==> config.mk <==
export PLATFORM = asap7
export DESIGN_NAME = param_selection_sort
export DESIGN_NICKNAME = d
export VERILOG_FILES = /design/src/rtl/sort_pkg.sv /design/src/rtl/sort_cmp.sv /design/src/rtl/param_selection_sort.sv
export SDC_FILE = /design/constraint.sdc
export NUM_CORES = 1
export LEC_CHECK = 0
export BUFFER_PORTS_ARGS = -buffer_cell BUFx2_ASAP7_75t_R
export CORE_MARGIN = 2
export CORE_UTILIZATION = 40
export CORNER = TC
export DETAILED_ROUTE_END_ITERATION = 10
export PLACE_DENSITY = 0.68
export REMOVE_ABC_BUFFERS = 1
export SLEW_MARGIN = 10
export SYNTH_ARGS = -nofsm -noshare
export SYNTH_HDL_FRONTEND = slang
export SYNTH_SLANG_ARGS = --single-unit
==> constraint.sdc <==
# times in ps, capacitances in fF
create_clock -name Clk -period 1030 [get_ports Clk]
set_clock_uncertainty 20 [all_clocks]
set_input_delay 103 -clock Clk [delete_from_list [all_inputs] [get_ports Clk]]
set_output_delay 103 -clock Clk [all_outputs]
set_load 1 [all_outputs]
==> src/rtl/sort_pkg.sv <==
// Shared constants for the parametrised selection sorter.
//   - One-hot state encodings and the bit position of each state flag.
//   - Sort order encoding (ascending / descending).
// No ports; imported by sort_cmp and param_selection_sort.
package sort_pkg;

  localparam int unsigned StateW = 5;

  // Bit position of each state inside the one-hot state vector.
  localparam int unsigned IniBit  = 0;
  localparam int unsigned IncrBit = 1;
  localparam int unsigned CompBit = 2;
  localparam int unsigned SwapBit = 3;
  localparam int unsigned DoneBit = 4;

  localparam logic [StateW-1:0] StIni  = 5'b00001;
  localparam logic [StateW-1:0] StIncr = 5'b00010;
  localparam logic [StateW-1:0] StComp = 5'b00100;
  localparam logic [StateW-1:0] StSwap = 5'b01000;
  localparam logic [StateW-1:0] StDone = 5'b10000;

  localparam logic OrderAsc  = 1'b0;
  localparam logic OrderDesc = 1'b1;

endpackage

==> src/rtl/sort_cmp.sv <==
// Combinational DW-bit unsigned comparator used for the selection step.
// Ports:
//   a, b     : candidate element and current best element
//   descend  : sort order (OrderAsc / OrderDesc)
//   better   : a < b when ascending, a > b when descending (strict)
module sort_cmp
  import sort_pkg::*;
#(
  parameter int unsigned DW = 7
) (
  input  logic [DW-1:0] a,
  input  logic [DW-1:0] b,
  input  logic          descend,
  output logic          better
);

  always_comb begin
    better = 1'b0;
    case (descend)
      OrderAsc:  better = (a < b);
      OrderDesc: better = (a > b);
      default:   better = 1'b0;
    endcase
  end

endmodule

==> src/rtl/param_selection_sort.sv <==
// In-place selection sorter for N unsigned DW-bit elements with a runtime
// element count and selectable order. One comparison per clock, plus one swap
// cycle at the end of every selection pass. Start/Done/Ack handshake.
// Optional feature: define SORT_PERM_EN to track the original index of each
// element and expose it on PermOut.
// Ports:
//   Clk, Reset      : clock, asynchronous active-high reset
//   Start           : begin a sort (sampled only in INI)
//   Ack             : release the result (sampled only in DONE)
//   Descend, Count  : order and element count, latched at Start (Count clamped to N)
//   Ain / Aout      : input / working-result arrays, element i at [i*DW +: DW]
//   PermOut         : original index of each output element (SORT_PERM_EN only)
//   Done            : result valid, high exactly while in DONE
//   q_Ini..q_Done   : one-hot state flags
module param_selection_sort
  import sort_pkg::*;
#(
  parameter int unsigned DW = 7,
  parameter int unsigned N  = 30,
  parameter int unsigned CW = $clog2(N + 1),
  parameter int unsigned IW = $clog2(N)
) (
  input  logic            Clk,
  input  logic            Reset,
  input  logic            Start,
  input  logic            Ack,
  input  logic            Descend,
  input  logic [CW-1:0]   Count,
  input  logic [N*DW-1:0] Ain,
  output logic [N*DW-1:0] Aout,
`ifdef SORT_PERM_EN
  output logic [N*IW-1:0] PermOut,
`endif
  output logic            Done,
  output logic            q_Ini,
  output logic            q_Incr,
  output logic            q_Comp,
  output logic            q_Swap,
  output logic            q_Done
);

  logic [StateW-1:0] state_q, state_d;
  logic [DW-1:0]     a_q [N];
  logic [DW-1:0]     a_d [N];
  logic [CW-1:0]     k_q, k_d;
  logic [CW-1:0]     j_q, j_d;
  logic [CW-1:0]     idx_q, idx_d;
  logic [CW-1:0]     cnt_q, cnt_d;
  logic              desc_q, desc_d;

  // Counters never exceed Count-1 <= N-1, so the low IW bits address the array.
  logic [IW-1:0] k_a, j_a, idx_a;
  assign k_a   = k_q[IW-1:0];
  assign j_a   = j_q[IW-1:0];
  assign idx_a = idx_q[IW-1:0];

  logic [CW-1:0] cnt_clamp;
  assign cnt_clamp = (Count > CW'(N)) ? CW'(N) : Count;

  logic better;

  sort_cmp #(
    .DW(DW)
  ) u_cmp (
    .a      (a_q[j_a]),
    .b      (a_q[idx_a]),
    .descend(desc_q),
    .better (better)
  );

  always_comb begin
    state_d = state_q;
    a_d     = a_q;
    k_d     = k_q;
    j_d     = j_q;
    idx_d   = idx_q;
    cnt_d   = cnt_q;
    desc_d  = desc_q;
    case (state_q)
      StIni: begin
        for (int i = 0; i < N; i++) begin
          a_d[i] = Ain[i*DW +: DW];
        end
        k_d = '0;
        if (Start) begin
          desc_d  = Descend;
          cnt_d   = cnt_clamp;
          state_d = (cnt_clamp < CW'(2)) ? StDone : StIncr;
        end
      end
      StIncr: begin
        j_d     = k_q + CW'(1);
        idx_d   = k_q;
        state_d = StComp;
      end
      StComp: begin
        if (better) begin
          idx_d = j_q;
        end
        if (j_q == cnt_q - CW'(1)) begin
          state_d = StSwap;
        end else begin
          j_d = j_q + CW'(1);
        end
      end
      StSwap: begin
        // When idx_q == k_q both writes carry the same value.
        a_d[k_a]   = a_q[idx_a];
        a_d[idx_a] = a_q[k_a];
        k_d        = k_q + CW'(1);
        state_d    = (k_q == cnt_q - CW'(2)) ? StDone : StIncr;
      end
      StDone: begin
        if (Ack) begin
          state_d = StIni;
        end
      end
      default: state_d = StIni;
    endcase
  end

  always_ff @(posedge Clk or posedge Reset) begin
    if (Reset) begin
      state_q <= StIni;
      a_q     <= '{default: '0};
      k_q     <= '0;
      j_q     <= '0;
      idx_q   <= '0;
      cnt_q   <= '0;
      desc_q  <= OrderAsc;
    end else begin
      state_q <= state_d;
      a_q     <= a_d;
      k_q     <= k_d;
      j_q     <= j_d;
      idx_q   <= idx_d;
      cnt_q   <= cnt_d;
      desc_q  <= desc_d;
    end
  end

`ifdef SORT_PERM_EN
  logic [IW-1:0] p_q [N];
  logic [IW-1:0] p_d [N];

  // Permutation follows A: identity while loading, swapped alongside A.
  always_comb begin
    p_d = p_q;
    if (state_q == StIni) begin
      for (int i = 0; i < N; i++) begin
        p_d[i] = IW'(i);
      end
    end else if (state_q == StSwap) begin
      p_d[k_a]   = p_q[idx_a];
      p_d[idx_a] = p_q[k_a];
    end
  end

  always_ff @(posedge Clk or posedge Reset) begin
    if (Reset) begin
      for (int i = 0; i < N; i++) begin
        p_q[i] <= IW'(i);
      end
    end else begin
      p_q <= p_d;
    end
  end

  for (genvar gp = 0; gp < N; gp++) begin : g_perm_out
    assign PermOut[gp*IW +: IW] = p_q[gp];
  end
`else
  // No permutation tracking in this build.
`endif

  for (genvar ga = 0; ga < N; ga++) begin : g_aout
    assign Aout[ga*DW +: DW] = a_q[ga];
  end

  assign q_Ini  = state_q[IniBit];
  assign q_Incr = state_q[IncrBit];
  assign q_Comp = state_q[CompBit];
  assign q_Swap = state_q[SwapBit];
  assign q_Done = state_q[DoneBit];
  assign Done   = state_q[DoneBit];

endmodule

* Yosys cells after proc, flatten, opt, wreduce, memory -nomap -nowiden
Index checks and enable logic that the tools add are counted.
** Cells by class
- Eq/ne operators :: 12
- Bitwise gates (word level) :: 4
- $add $sub $neg :: 4
- $lt $le $gt $ge :: 9
- Mux-type cells :: 29
- Reductions and logical operators :: 8
** Operator list (number)
- bitwise mux 210 bit :: 2
- one-hot mux 210 bit (2 select lines) :: 1
- binary-select mux 7 bit (select 5 bit) :: 3
- demux 7 bit (select 5 bit) :: 2
- 2-to-1 mux 7 bit :: 8
- 2-to-1 mux 5 bit :: 8
- one-hot mux 5 bit (2 select lines) :: 3
- one-hot mux 5 bit (5 select lines) :: 1
- >= comparator 6 bit (second input constant) :: 3
- NOT 5 -> 6 bit :: 3
- < comparator 6 x 1 -> 1 bit (second input constant) :: 2
- adder 5 x 1 -> 5 bit (second input constant) :: 2
- == test 5 bit :: 2
- != test 2 bit (second input constant) :: 5
- greater-than comparator 7 bit :: 1
- < comparator 7 bit :: 1
- AND reduction 2 bit :: 3
- == test 5 x 1 -> 1 bit (second input constant) :: 1
- == test 5 x 2 -> 1 bit (second input constant) :: 1
- == test 5 x 3 -> 1 bit (second input constant) :: 1
- == test 5 x 4 -> 1 bit (second input constant) :: 1
- == test 5 bit (second input constant) :: 1
- greater-than comparator 5 bit (second input constant) :: 1
- < comparator 5 x 2 -> 1 bit (second input constant) :: 1
- 7 further kinds :: 9
** Word-level totals
- Input port bits :: 220
- Bits in registers :: 236
- Word-level logic and storage cells :: 102

* Logic depth before layout (Yosys ltp)
Gate-level depths: netlist of run 1.
- Depth after elaboration :: 8
- Depth in mapped cells :: 15

* Hierarchy
From an unflattened synthesis of run 1, not the netlist that was laid out.
** Second synthesis, totals
- Cells, all modules :: 2477
- Area total of the unflattened synthesis :: 305.816 um^2
** Modules (own cells, without submodules)
- param_selection_sort :: cells an instance 2450, times used 1, area an instance 302.827 um^2
- sort_cmp :: cells an instance 27, times used 1, area an instance 2.989 um^2

* Least setup slack after synthesis of run 1
OpenSTA, ideal clock, no wires.
- Path type :: flip-flop to flip-flop
- From :: register idx_q[0] (netlist: idx_a[0])
- To :: register idx_q[0] (netlist: idx_a[0])
- Cell stages (with the launch flop) :: 14
- Buffers on the path :: 2
- Data arrival time :: 420.6 ps
- Clock period less this slack :: 462.3 ps
- Setup slack :: 567.7 ps
- Cell sequence :: DFFASRHQNx1 BUFx6f INVx3 BUFx2 OA211x2 AO21x1 AO222x2 OR4x1 OA21x2 MAJx2 AOI211x1 OA221x2 AO211x2 AO32x1
** On the way
- Longest elaborated chain between the ends :: 8
- Elaborated cells between the ends (all ways) :: 9
- Those cells by class :: 2 x order compare; 1 x eq/ne; 4 x mux; 1 x bitwise; 1 x reduce/logical
** Ends and longest elaborated chain
- start, declared :: line param_selection_sort.sv:47 : logic [CW-1:0] idx_q, idx_d;
- start signal, assigned :: line param_selection_sort.sv:136 : idx_q <= idx_d;
- NOT 5 -> 6 bit (implied by the code) (*) :: line param_selection_sort.sv:66 : .b (a_q[idx_a]),
- binary-select mux 7 bit (select 5 bit) (*) :: line param_selection_sort.sv:66
- 2-to-1 mux 7 bit (implied by the code) (*) (2 in a row) :: line param_selection_sort.sv:66
- greater-than comparator 7 bit or < comparator 7 bit (tied branches) :: line sort_cmp.sv:21, sort_cmp.sv:20
- one-hot mux 1 bit (2 select lines) (*) :: line sort_cmp.sv:19 : case (descend)
- != test 2 bit (no line) (*)
- AND reduction 2 bit (no line) (*)
Mark *: on every way between the ends. The rest lies on a longest branch, timed or not. The select of a mux whose other input is x is not followed.
A chain may end at the register's enable or synchronous reset.

* Worst setup path in the final report of run 1
- From :: register j_q[1] (netlist: j_a[1])
- To :: register idx_q[3] (netlist: idx_a[3])
** On the way
- Longest elaborated chain between the ends :: 8
- Elaborated cells between the ends (all ways) :: 9
- Those cells by class :: 2 x order compare; 1 x eq/ne; 4 x mux; 1 x bitwise; 1 x reduce/logical
** Ends and longest elaborated chain
- start, declared :: line param_selection_sort.sv:46 : logic [CW-1:0] j_q, j_d;
- start signal, assigned :: line param_selection_sort.sv:135 : j_q <= j_d;
- NOT 5 -> 6 bit (implied by the code) (*) :: line param_selection_sort.sv:65 : .a (a_q[j_a]),
- binary-select mux 7 bit (select 5 bit) (*) :: line param_selection_sort.sv:65
- 2-to-1 mux 7 bit (implied by the code) (*) (2 in a row) :: line param_selection_sort.sv:65
- greater-than comparator 7 bit or < comparator 7 bit (tied branches) :: line sort_cmp.sv:21, sort_cmp.sv:20
- one-hot mux 1 bit (2 select lines) (*) :: line sort_cmp.sv:19
- != test 2 bit (no line) (*)
- AND reduction 2 bit (no line) (*)
Marked as above.

==> metrics, run 1 <==
Ports=about 440; IR drop worst, VDD=4570 µV; Setup CP Type=register to register; die height=32.82 µm; Post-CTS Hold Fix Bufs=0; design area=roughly 370 µm²; post-synth top area share=26.92%; Post-Synthesis Cell Area=332.3 µm²; total CTS buffers=16; die area=0.001077 mm²; IO Port Bufs=435; # fillers=4600; Synth warnings=1; DRC=0; Starting DRT DRC Count=1224; largest net degree at the start of global routing=around 150; CTS tree=done; unrepaired setup endpoints after global routing=false; post-synthesis cell type count=45; Routed Antenna Nets=0; Hold Crit Class=input port to async pin; area grow syn2layout=12.27%; status=completed; Primary FF master, synth=DFFASRHQNx1; min cycle time layout=713.8 ps; mean post-synth cell area=0.1201 µm²; CTS clk-pin slew, worst paths=17 ps; starting density of the core=40.42%; Least-Margin Pin Slew=286.4 ps; TritonRoute pass-1 iters=6; M3 Wirelength=6244 µm; M4 WL=2954 µm; max-cap violation count=0; layout net count=approximately 3500; Post-Synthesis Cells=2768; GPL Wtd Cong=between 0.6 and 0.7; Fmax=1401 MHz; wl on M2=4088 µm; Synth area leader=DFFASRHQNx1; clock root cell=BUFx8; Power per Cell Area=a little over 8000 mW/mm²; CP required=1083 ps; Final Hold Fails=0; first-pass GRT wire length=18800 µm; ranking of synthesized cells by area=DFFASRHQNx1, OA21x2, NAND2x1, AO221x1, OA211x2; total gr overflow=0; CTS-repair resized insts=0; GRT Overall Usage=14.78%; CP Max Fanout=between 50 and 60; Vias/cell=9.196; Seq cells post-synth=236; H-Tree Depth=1; Crit path largest cell delay=103 ps; leakage=0.2918 µW; post-synthesis sequential area ratio=26.92%; dominant cell by count in the synthesized netlist=OA21x2; CP endpoint kind=register; crit path launch type=register; CP max stage cell=DFFASRHQNx1; final wirelength=14120 µm; number of diodes=0; Post-DP Area=~360 µm²; Post-CTS Setup Repair Bufs=0; worst skew pair latency=approximately 93 ps; Die Wd=32.82 µm; # setup viols final=0; DP Wirelength=roughly 10000 µm; Rows=106; setup_tns=0 ps; Worst Path Arrival=767 ps; leading cell types by count after synthesis=OA21x2, NAND2x1, INVx1; DR WL/cell=4.024 µm; vias in the first global route=between 20000 and 30000; Pins Over Slew Limit=0; asr flop ratio synth=100.0%; share of post-route cells with drive strength above 1=41.66%; Period Utilization, post-route=69.30%; relative max-transition margin=a little over a tenth; vias=~32000; Core ar.=822.2 µm²; critical-path cell list=BUFx3 -> INVx2 -> OA211x2 -> OR3x1 -> AND3x1 -> OA33x2 -> XNOR2x1 -> OR5x1 -> OR2x2 -> OA221x2 -> AOI21x1 -> AO32x1; Clock Path Buffers=3; Sink Count=236
[cells in the final DEF (no fill, tap or decap), types with 77 or more instances in the layout]
cell type	synthesis	final
AND3x1	77	77
AO21x1	144	144
AO221x1	217	217
BUFx2	225	437
DFFASRHQNx1	236	236
INVx1	259	257
NAND2x1	468	468
OA211x2	230	230
OA21x2	502	502
TIEHIx1	1	236
[cell type report]
cell class | instances | area, µm² | share of cell area, %
multi-input cells | 2004 | 210.0 | 56.28
flip-flops and latches | 236 | 89.46 | 23.98
repair buffers | 475 | 37.72 | 10.11
inverters | 264 | 11.71 | 3.138
tie cells | 236 | 10.32 | 2.767
well taps | 266 | 7.757 | 2.079
clock buffers | 20 | 5.365 | 1.438
clock inverters | 8 | 0.7727 | 0.2071
[power breakdown]
group,switching [µW],leakage [µW],total (µW),internal (µW)
Sequential,239,0.0436,726,487
Clock,112,0.00927,226,113
Combinational,1240,0.239,2150,903
Total,1590,0.292,3100,1500
[cell families after synthesis]
family	Yosys count	share of synthesized area, %
AO/OA/AOI/OAI	1204	41.37
flip-flops	236	26.92
AND/OR/NAND/NOR	782	20.95
other	1	0.01316
buffers and inverters	527	9.880
adder cells (fa/ha/maj)	2	0.07897
XOR/XNOR	16	0.7853
[layer usage]
metal	track usage, %	up-vias	share of wire [%]
M1	-	10679	-
M2	31.47	17060	29
M3	27.88	3973	44
M4	8.853	536	21
M5	4.528	19	5.7
M6	0.02842	2	0.085
M7	0.1342	-	0.099
[worst max-delay path, delay by kind of cell (launching register included)]
family / cells / cell delay, ps
buffers and inverters: 2 / 179
DFF: 1 / 103
xor gates and xnor gates: 1 / 23
AOI/OAI and AO/OA: 5 / 202
and+or+nand+nor: 4 / 136
[flip-flops by register name (all words and copies together), names as in the netlist]
register  cells
Aout        210
cnt_q         5
idx_a         5
j_a           5
k_a           5
state_q       5
desc_q        1
[worst paths after layout]
check	slack, ps	startpoint	to	cells after the start
setup reg to reg	316	j_a[1]	idx_a[3]	12
hold / removal	10	Reset	Aout[141]	2
min in group Clk	16	Descend	desc_q	2
hold reg to reg	51	Aout[50]	Aout[50]	2
setup / recovery	316	j_a[1]	idx_a[3]	12
max in group asynchronous	766	Reset	Aout[5]	4
[per-stage QoR]
step	hold WS, ps	util [%]	power (µW)	std cells	setup slack [ps]
3_5_place_dp	50.71	44.33	2805	3475	340.6
5_1_grt	12.03	45.38	3152	3509	315.4
3_3_place_gp	50.09	44.33	2797	3475	348.2
6_report	10.17	45.38	3096	3509	316.2
2_1_floorplan	48.96	-	2238	2740	-294.5
4_1_cts	12.12	45.07	3031	3503	342.5
Note: power is estimated with default switching activity, not from simulation.
==> run 2: changes to the inputs <==
clock period = 630 ps   (was 1030 ps; I/O delays follow)
==> run 2 against run 1 <==
  * Combinational power is 67% higher
  * Critical path type unchanged
  * Hold slack worse by 3.6 ps
  * Clock power is 63% higher
  * Flip-flop and latch count stayed put
  * Largest power group unchanged
  * Largest cell class unchanged
  * First-iteration DRC count is 18% higher
==> metrics, run 2 (synthesis gave the netlist of run 1 again) <==
status=completed; relative max-transition margin=30.71%; Power per Cell Area=13150 mW/mm²; GRT Overall Usage=14.88%; Post-CTS Setup Repair Bufs=0; max FFs per register=210; total CTS buffers=16; Vias/cell=8.836; Core ar.=just over 800 µm²; max-cap violation count=0; vias in the first global route=27068; Period Utilization, post-route=95.80%; Post-CTS Hold Fix Bufs=~230; FF-to-FF End=idx_a[4]; die area=0.001077 mm²; Setup CP Type=register to register; IO Port Bufs=about 440; CP Max Fanout=93; Rows=106; final wirelength=14190 µm; Critical R2R Launch=j_a[0]; CP endpoint kind=register; TritonRoute pass-1 iters=5; layout net count=approximately 3700; GPL Wtd Cong=0.6832; DRC=0; CTS tree=done; CTS-repair resized insts=0; highest-count cells in the layout ignoring fill and taps=BUFx2, OA21x2, NAND2x1; Routed Antenna Nets=0; overall power=roughly 5100 µW; first-pass GRT wire length=19080 µm; Hold Crit Class=input port to register; vias=about 33000; Clock Path Buffers=3; R2R cell count=11; DP Wirelength=10620 µm; DP Cell Count=3508; critical-path cell list=BUFx10 -> OA211x2 -> OR3x1 -> AND3x1 -> OA33x2 -> AO22x1 -> AO221x1 -> OA211x2 -> OA221x2 -> AOI21x1 -> AO32x1; commonest non-fill, non-tap cell in the layout=BUFx2; die height=32.82 µm; Worst Path Arrival=between 600 and 700 ps; Starting DRT DRC Count=~1400; crit path launch type=register; setup_tns=0 ps; worst skew pair latency=about 92 ps; Least-Margin Pin Slew=221.7 ps; Die Wd=roughly 33 µm; Final Hold Fails=0; largest net degree at the start of global routing=94; total gr overflow=0; # setup viols final=0; Final Core Density=47.54%; most used cell, CP=OA211x2; number of diodes=0; Finished Layout Cells=3764; Ports=436; crit path capture=idx_a[4]; CP max stage cell=OA211x2; Pins Over Slew Limit=0; H-Tree Depth=1; Crit path largest cell delay=90 ps; Fmax=1657 MHz; starting density of the core=40.42%; share of post-route cells with drive strength above 1=45.91%; DR WL/cell=3.771 µm; WHS=6.531 ps; CP required=between 600 and 700 ps; leakage=0.3076 µW; Sink Count=236; worst reg2reg setup slack=about 26 ps; clock root cell=BUFx8; min-delay src=Ack; IR drop worst, VDD=10680 µV; min cycle time layout=between 600 and 700 ps; CTS clk-pin slew, worst paths=21 ps; Critical path origin=j_a[0]; area grow syn2layout=17.61%; unrepaired setup endpoints after global routing=false
==> run 2: report_power, final <==
group	switching, µW	internal (µW)
Sequential	377	796
Clock	178	191
Combinational	2070	1530
==> run 2: worst min-delay path by stage <==
stage                 end  cells past startpoint
3_5_place_dp    Aout[133]                      2
2_1_floorplan   Aout[110]                      2
4_1_cts        state_q[4]                      5
3_3_place_gp    Aout[188]                      2
6_report       state_q[4]                      5
5_1_grt        state_q[4]                      5
==> run 2: worst max-delay path: cells and delay by family (launching register included) <==
family,cells,cell delay [ps]
flip-flops,1,80
AND/OR/NAND/NOR,2,54
buffers and inverters,1,48
AO/OA/AOI/OAI,8,327
==> run 2: layout make-up <==
| class | instances | area, µm² |
|---|---|---|
| well taps | 266 | 7.757 |
| inverters | 264 | 11.71 |
| clock inverters | 6 | 0.4957 |
| clock buffers | 22 | 5.642 |
| fillers | 4627 | 431.3 |
| repair buffers | 730 | 55.48 |
| multi-input cells | 2004 | 210.0 |
| flip-flops and latches | 236 | 89.46 |
| tie cells | 236 | 10.32 |
==> run 2: metrics by stage <==
step / setup slack, ps / cell area, µm²
6_report: 26.44 / 390.8
5_1_grt: 42.75 / 390.8
4_1_cts: 86.68 / 390.8
3_5_place_dp: 86.67 / 368.1
3_3_place_gp: 90.72 / 368.1
2_1_floorplan: -694.5 / 321.4
==> run 2: layer usage <==
layer | global-route usage, % | part of all wire, % | routed length [µm]
M5 | 4.491 | 5.7 | 808
M4 | 7.773 | 20 | 2853
M6 | 0 | 0.16 | 22
M2 | 32.03 | 29 | 4145
M7 | 0 | 0 | 0
M3 | 28.77 | 45 | 6363
==> run 3: changes to the inputs <==
RECOVER_POWER = 25   (was default)
==> run 3 against run 2 <==
  * The run now ends with max-capacitance violations, max-slew violations unresolved
  * Largest power group unchanged
  * Critical path depth stayed put
  * Register-to-register slack barely moved
  * Design area is essentially flat
  * Sequential share of layout area barely moved
  * Total power is essentially flat
  * Global-route usage unchanged
  * Highest routed layer unchanged
==> metrics, run 3 (synthesis gave the netlist of run 1 again) <==
status=finished, violations left; failing checks=max-capacitance violations, max-slew violations; most used cell, CP=OA211x2; Die Wd=32.82 µm; IR drop worst, VDD=around 11000 µV; die area=around 0.0011 mm²; Rows=approximately 110; max-cap violation count=1; Setup CP Type=register to register; GPL Wtd Cong=0.6832; Fmax=roughly 1700 MHz; vias in the first global route=roughly 27000; layout net count=roughly 3700; Routed Antenna Nets=0; IO Port Bufs=about 440; Post-DP Area=368.1 µm²; CTS clk-pin slew, worst paths=21 ps; Clock Path Buffers=3; Ports=roughly 440; TritonRoute pass-1 iters=5; CP required=686 ps; commonest non-fill, non-tap cell in the layout=BUFx2; die height=32.82 µm; Final Hold Fails=0; largest net degree at the start of global routing=between 90 and 100; total CTS buffers=16; Worst Path Arrival=659 ps; H-Tree Depth=1; worst skew pair latency=between 90 and 100 ps; GRT Overall Usage=roughly 15%; share of post-route cells with drive strength above 1=45.88%; max FFs per register=210; Vias/cell=8.837; Least-Margin Pin Slew=500.9 ps; Sink Count=236; unrepaired setup endpoints after global routing=false; overall power=5139 µW; DP Wirelength=10620 µm; Power per Cell Area=approximately 13000 mW/mm²; total gr overflow=0; relative max-transition margin=-56.53%; Hold Crit Class=input port to register; DRC=0; CP endpoint kind=register; vias=33264; CP max stage cell=OA211x2; Crit path largest cell delay=90 ps; design area=390.7 µm²; CTS-repair resized insts=0; DP Cell Count=3508; area grow syn2layout=17.56%; number of diodes=0; DR WL/cell=3.771 µm; CP Max Fanout=93; WHS=6.531 ps; final wirelength=14190 µm; clock root cell=BUFx8; critical-path cell list=BUFx10 -> OA211x2 -> OR3x1 -> AND3x1 -> OA33x2 -> AO22x1 -> AO221x1 -> OA211x2 -> OA221x2 -> AOI21x1 -> AO32x1; starting density of the core=approximately 40%; highest-count cells in the layout ignoring fill and taps=BUFx2, OA21x2, NAND2x1; Post-CTS Setup Repair Bufs=0; Core ar.=822.2 µm²; leakage=0.3073 µW; first-pass GRT wire length=19080 µm; Finished Layout Cells=3764; Starting DRT DRC Count=1449; Pins Over Slew Limit=92; crit path launch type=register; min cycle time layout=603.6 ps; Period Utilization, post-route=95.80%; CTS tree=done; # setup viols final=0
run 3: changes by cell type in the layout (fill, tap and decap cells not counted):
cell and change:
BUFx2 +4, BUFx3 -3, BUFx6f -1, INVx1 +1, INVx4 -1
run 3: cell type report:
class / instances / area [µm²]
flip-flops and latches: 236 / 89.46
tie cells: 236 / 10.32
well taps: 266 / 7.757
inverters: 264 / 11.66
fillers: 4625 / 431.5
clock buffers: 22 / 5.642
multi-input cells: 2004 / 210.0
clock inverters: 6 / 0.4957
repair buffers: 730 / 55.36
run 3: metrics by stage:
stage | TNS [ps] | util [%] | worst slack [ps]
after CTS | 0 | 47.54 | 86.68
after global placement | 0 | 44.77 | 90.72
after detailed placement | 0 | 44.77 | 86.67
after floorplan | -178271 | - | -694.5
final | 0 | 47.52 | 26.44
after global routing | 0 | 47.52 | 42.75
run 3: worst max-delay path, delay by kind of cell (launching register included):
kind            cells  cell delay [ps]
compound gates      8              327
buf+inv             1               48
flops               1               80
simple gates        2               54
run 3: layer usage:
layer	up-vias	part of all wire (%)	wire, µm	GRT usage (%)
M5	30	5.7	809	4.491
M7	-	0	0	0
M2	17462	29	4147	32.03
M4	614	20	2850	7.773
M1	11189	-	-	-
M6	0	0.16	22	0
M3	3969	45	6362	28.77
run 3: worst paths after layout:
kind                       startpoint    endpoint  slack (ps)  depth (start not counted)
setup / recovery               j_a[0]    idx_a[4]          26                         11
hold / removal                    Ack  state_q[4]           7                          5
setup reg to reg               j_a[0]    idx_a[4]          26                         11
hold reg to reg             Aout[133]   Aout[133]          50                          2
max in group asynchronous       Reset    Aout[49]         172                          5
min in group asynchronous       Reset   Aout[141]         121                          4
run 3: what timing repair did:
| action | 4_1_cts | 5_1_grt |
|---|---|---|
| hold endpoints to repair | 265 | 0 |
| hold buffers | 228 | 0 |
| setup endpoints to repair | 0 | 0 |
run 3: power by group:
part	internal, µW	leakage, µW	switching (µW)
registers	797	0.0436	377
logic	1530	0.254	2070
clock network	191	0.00926	178
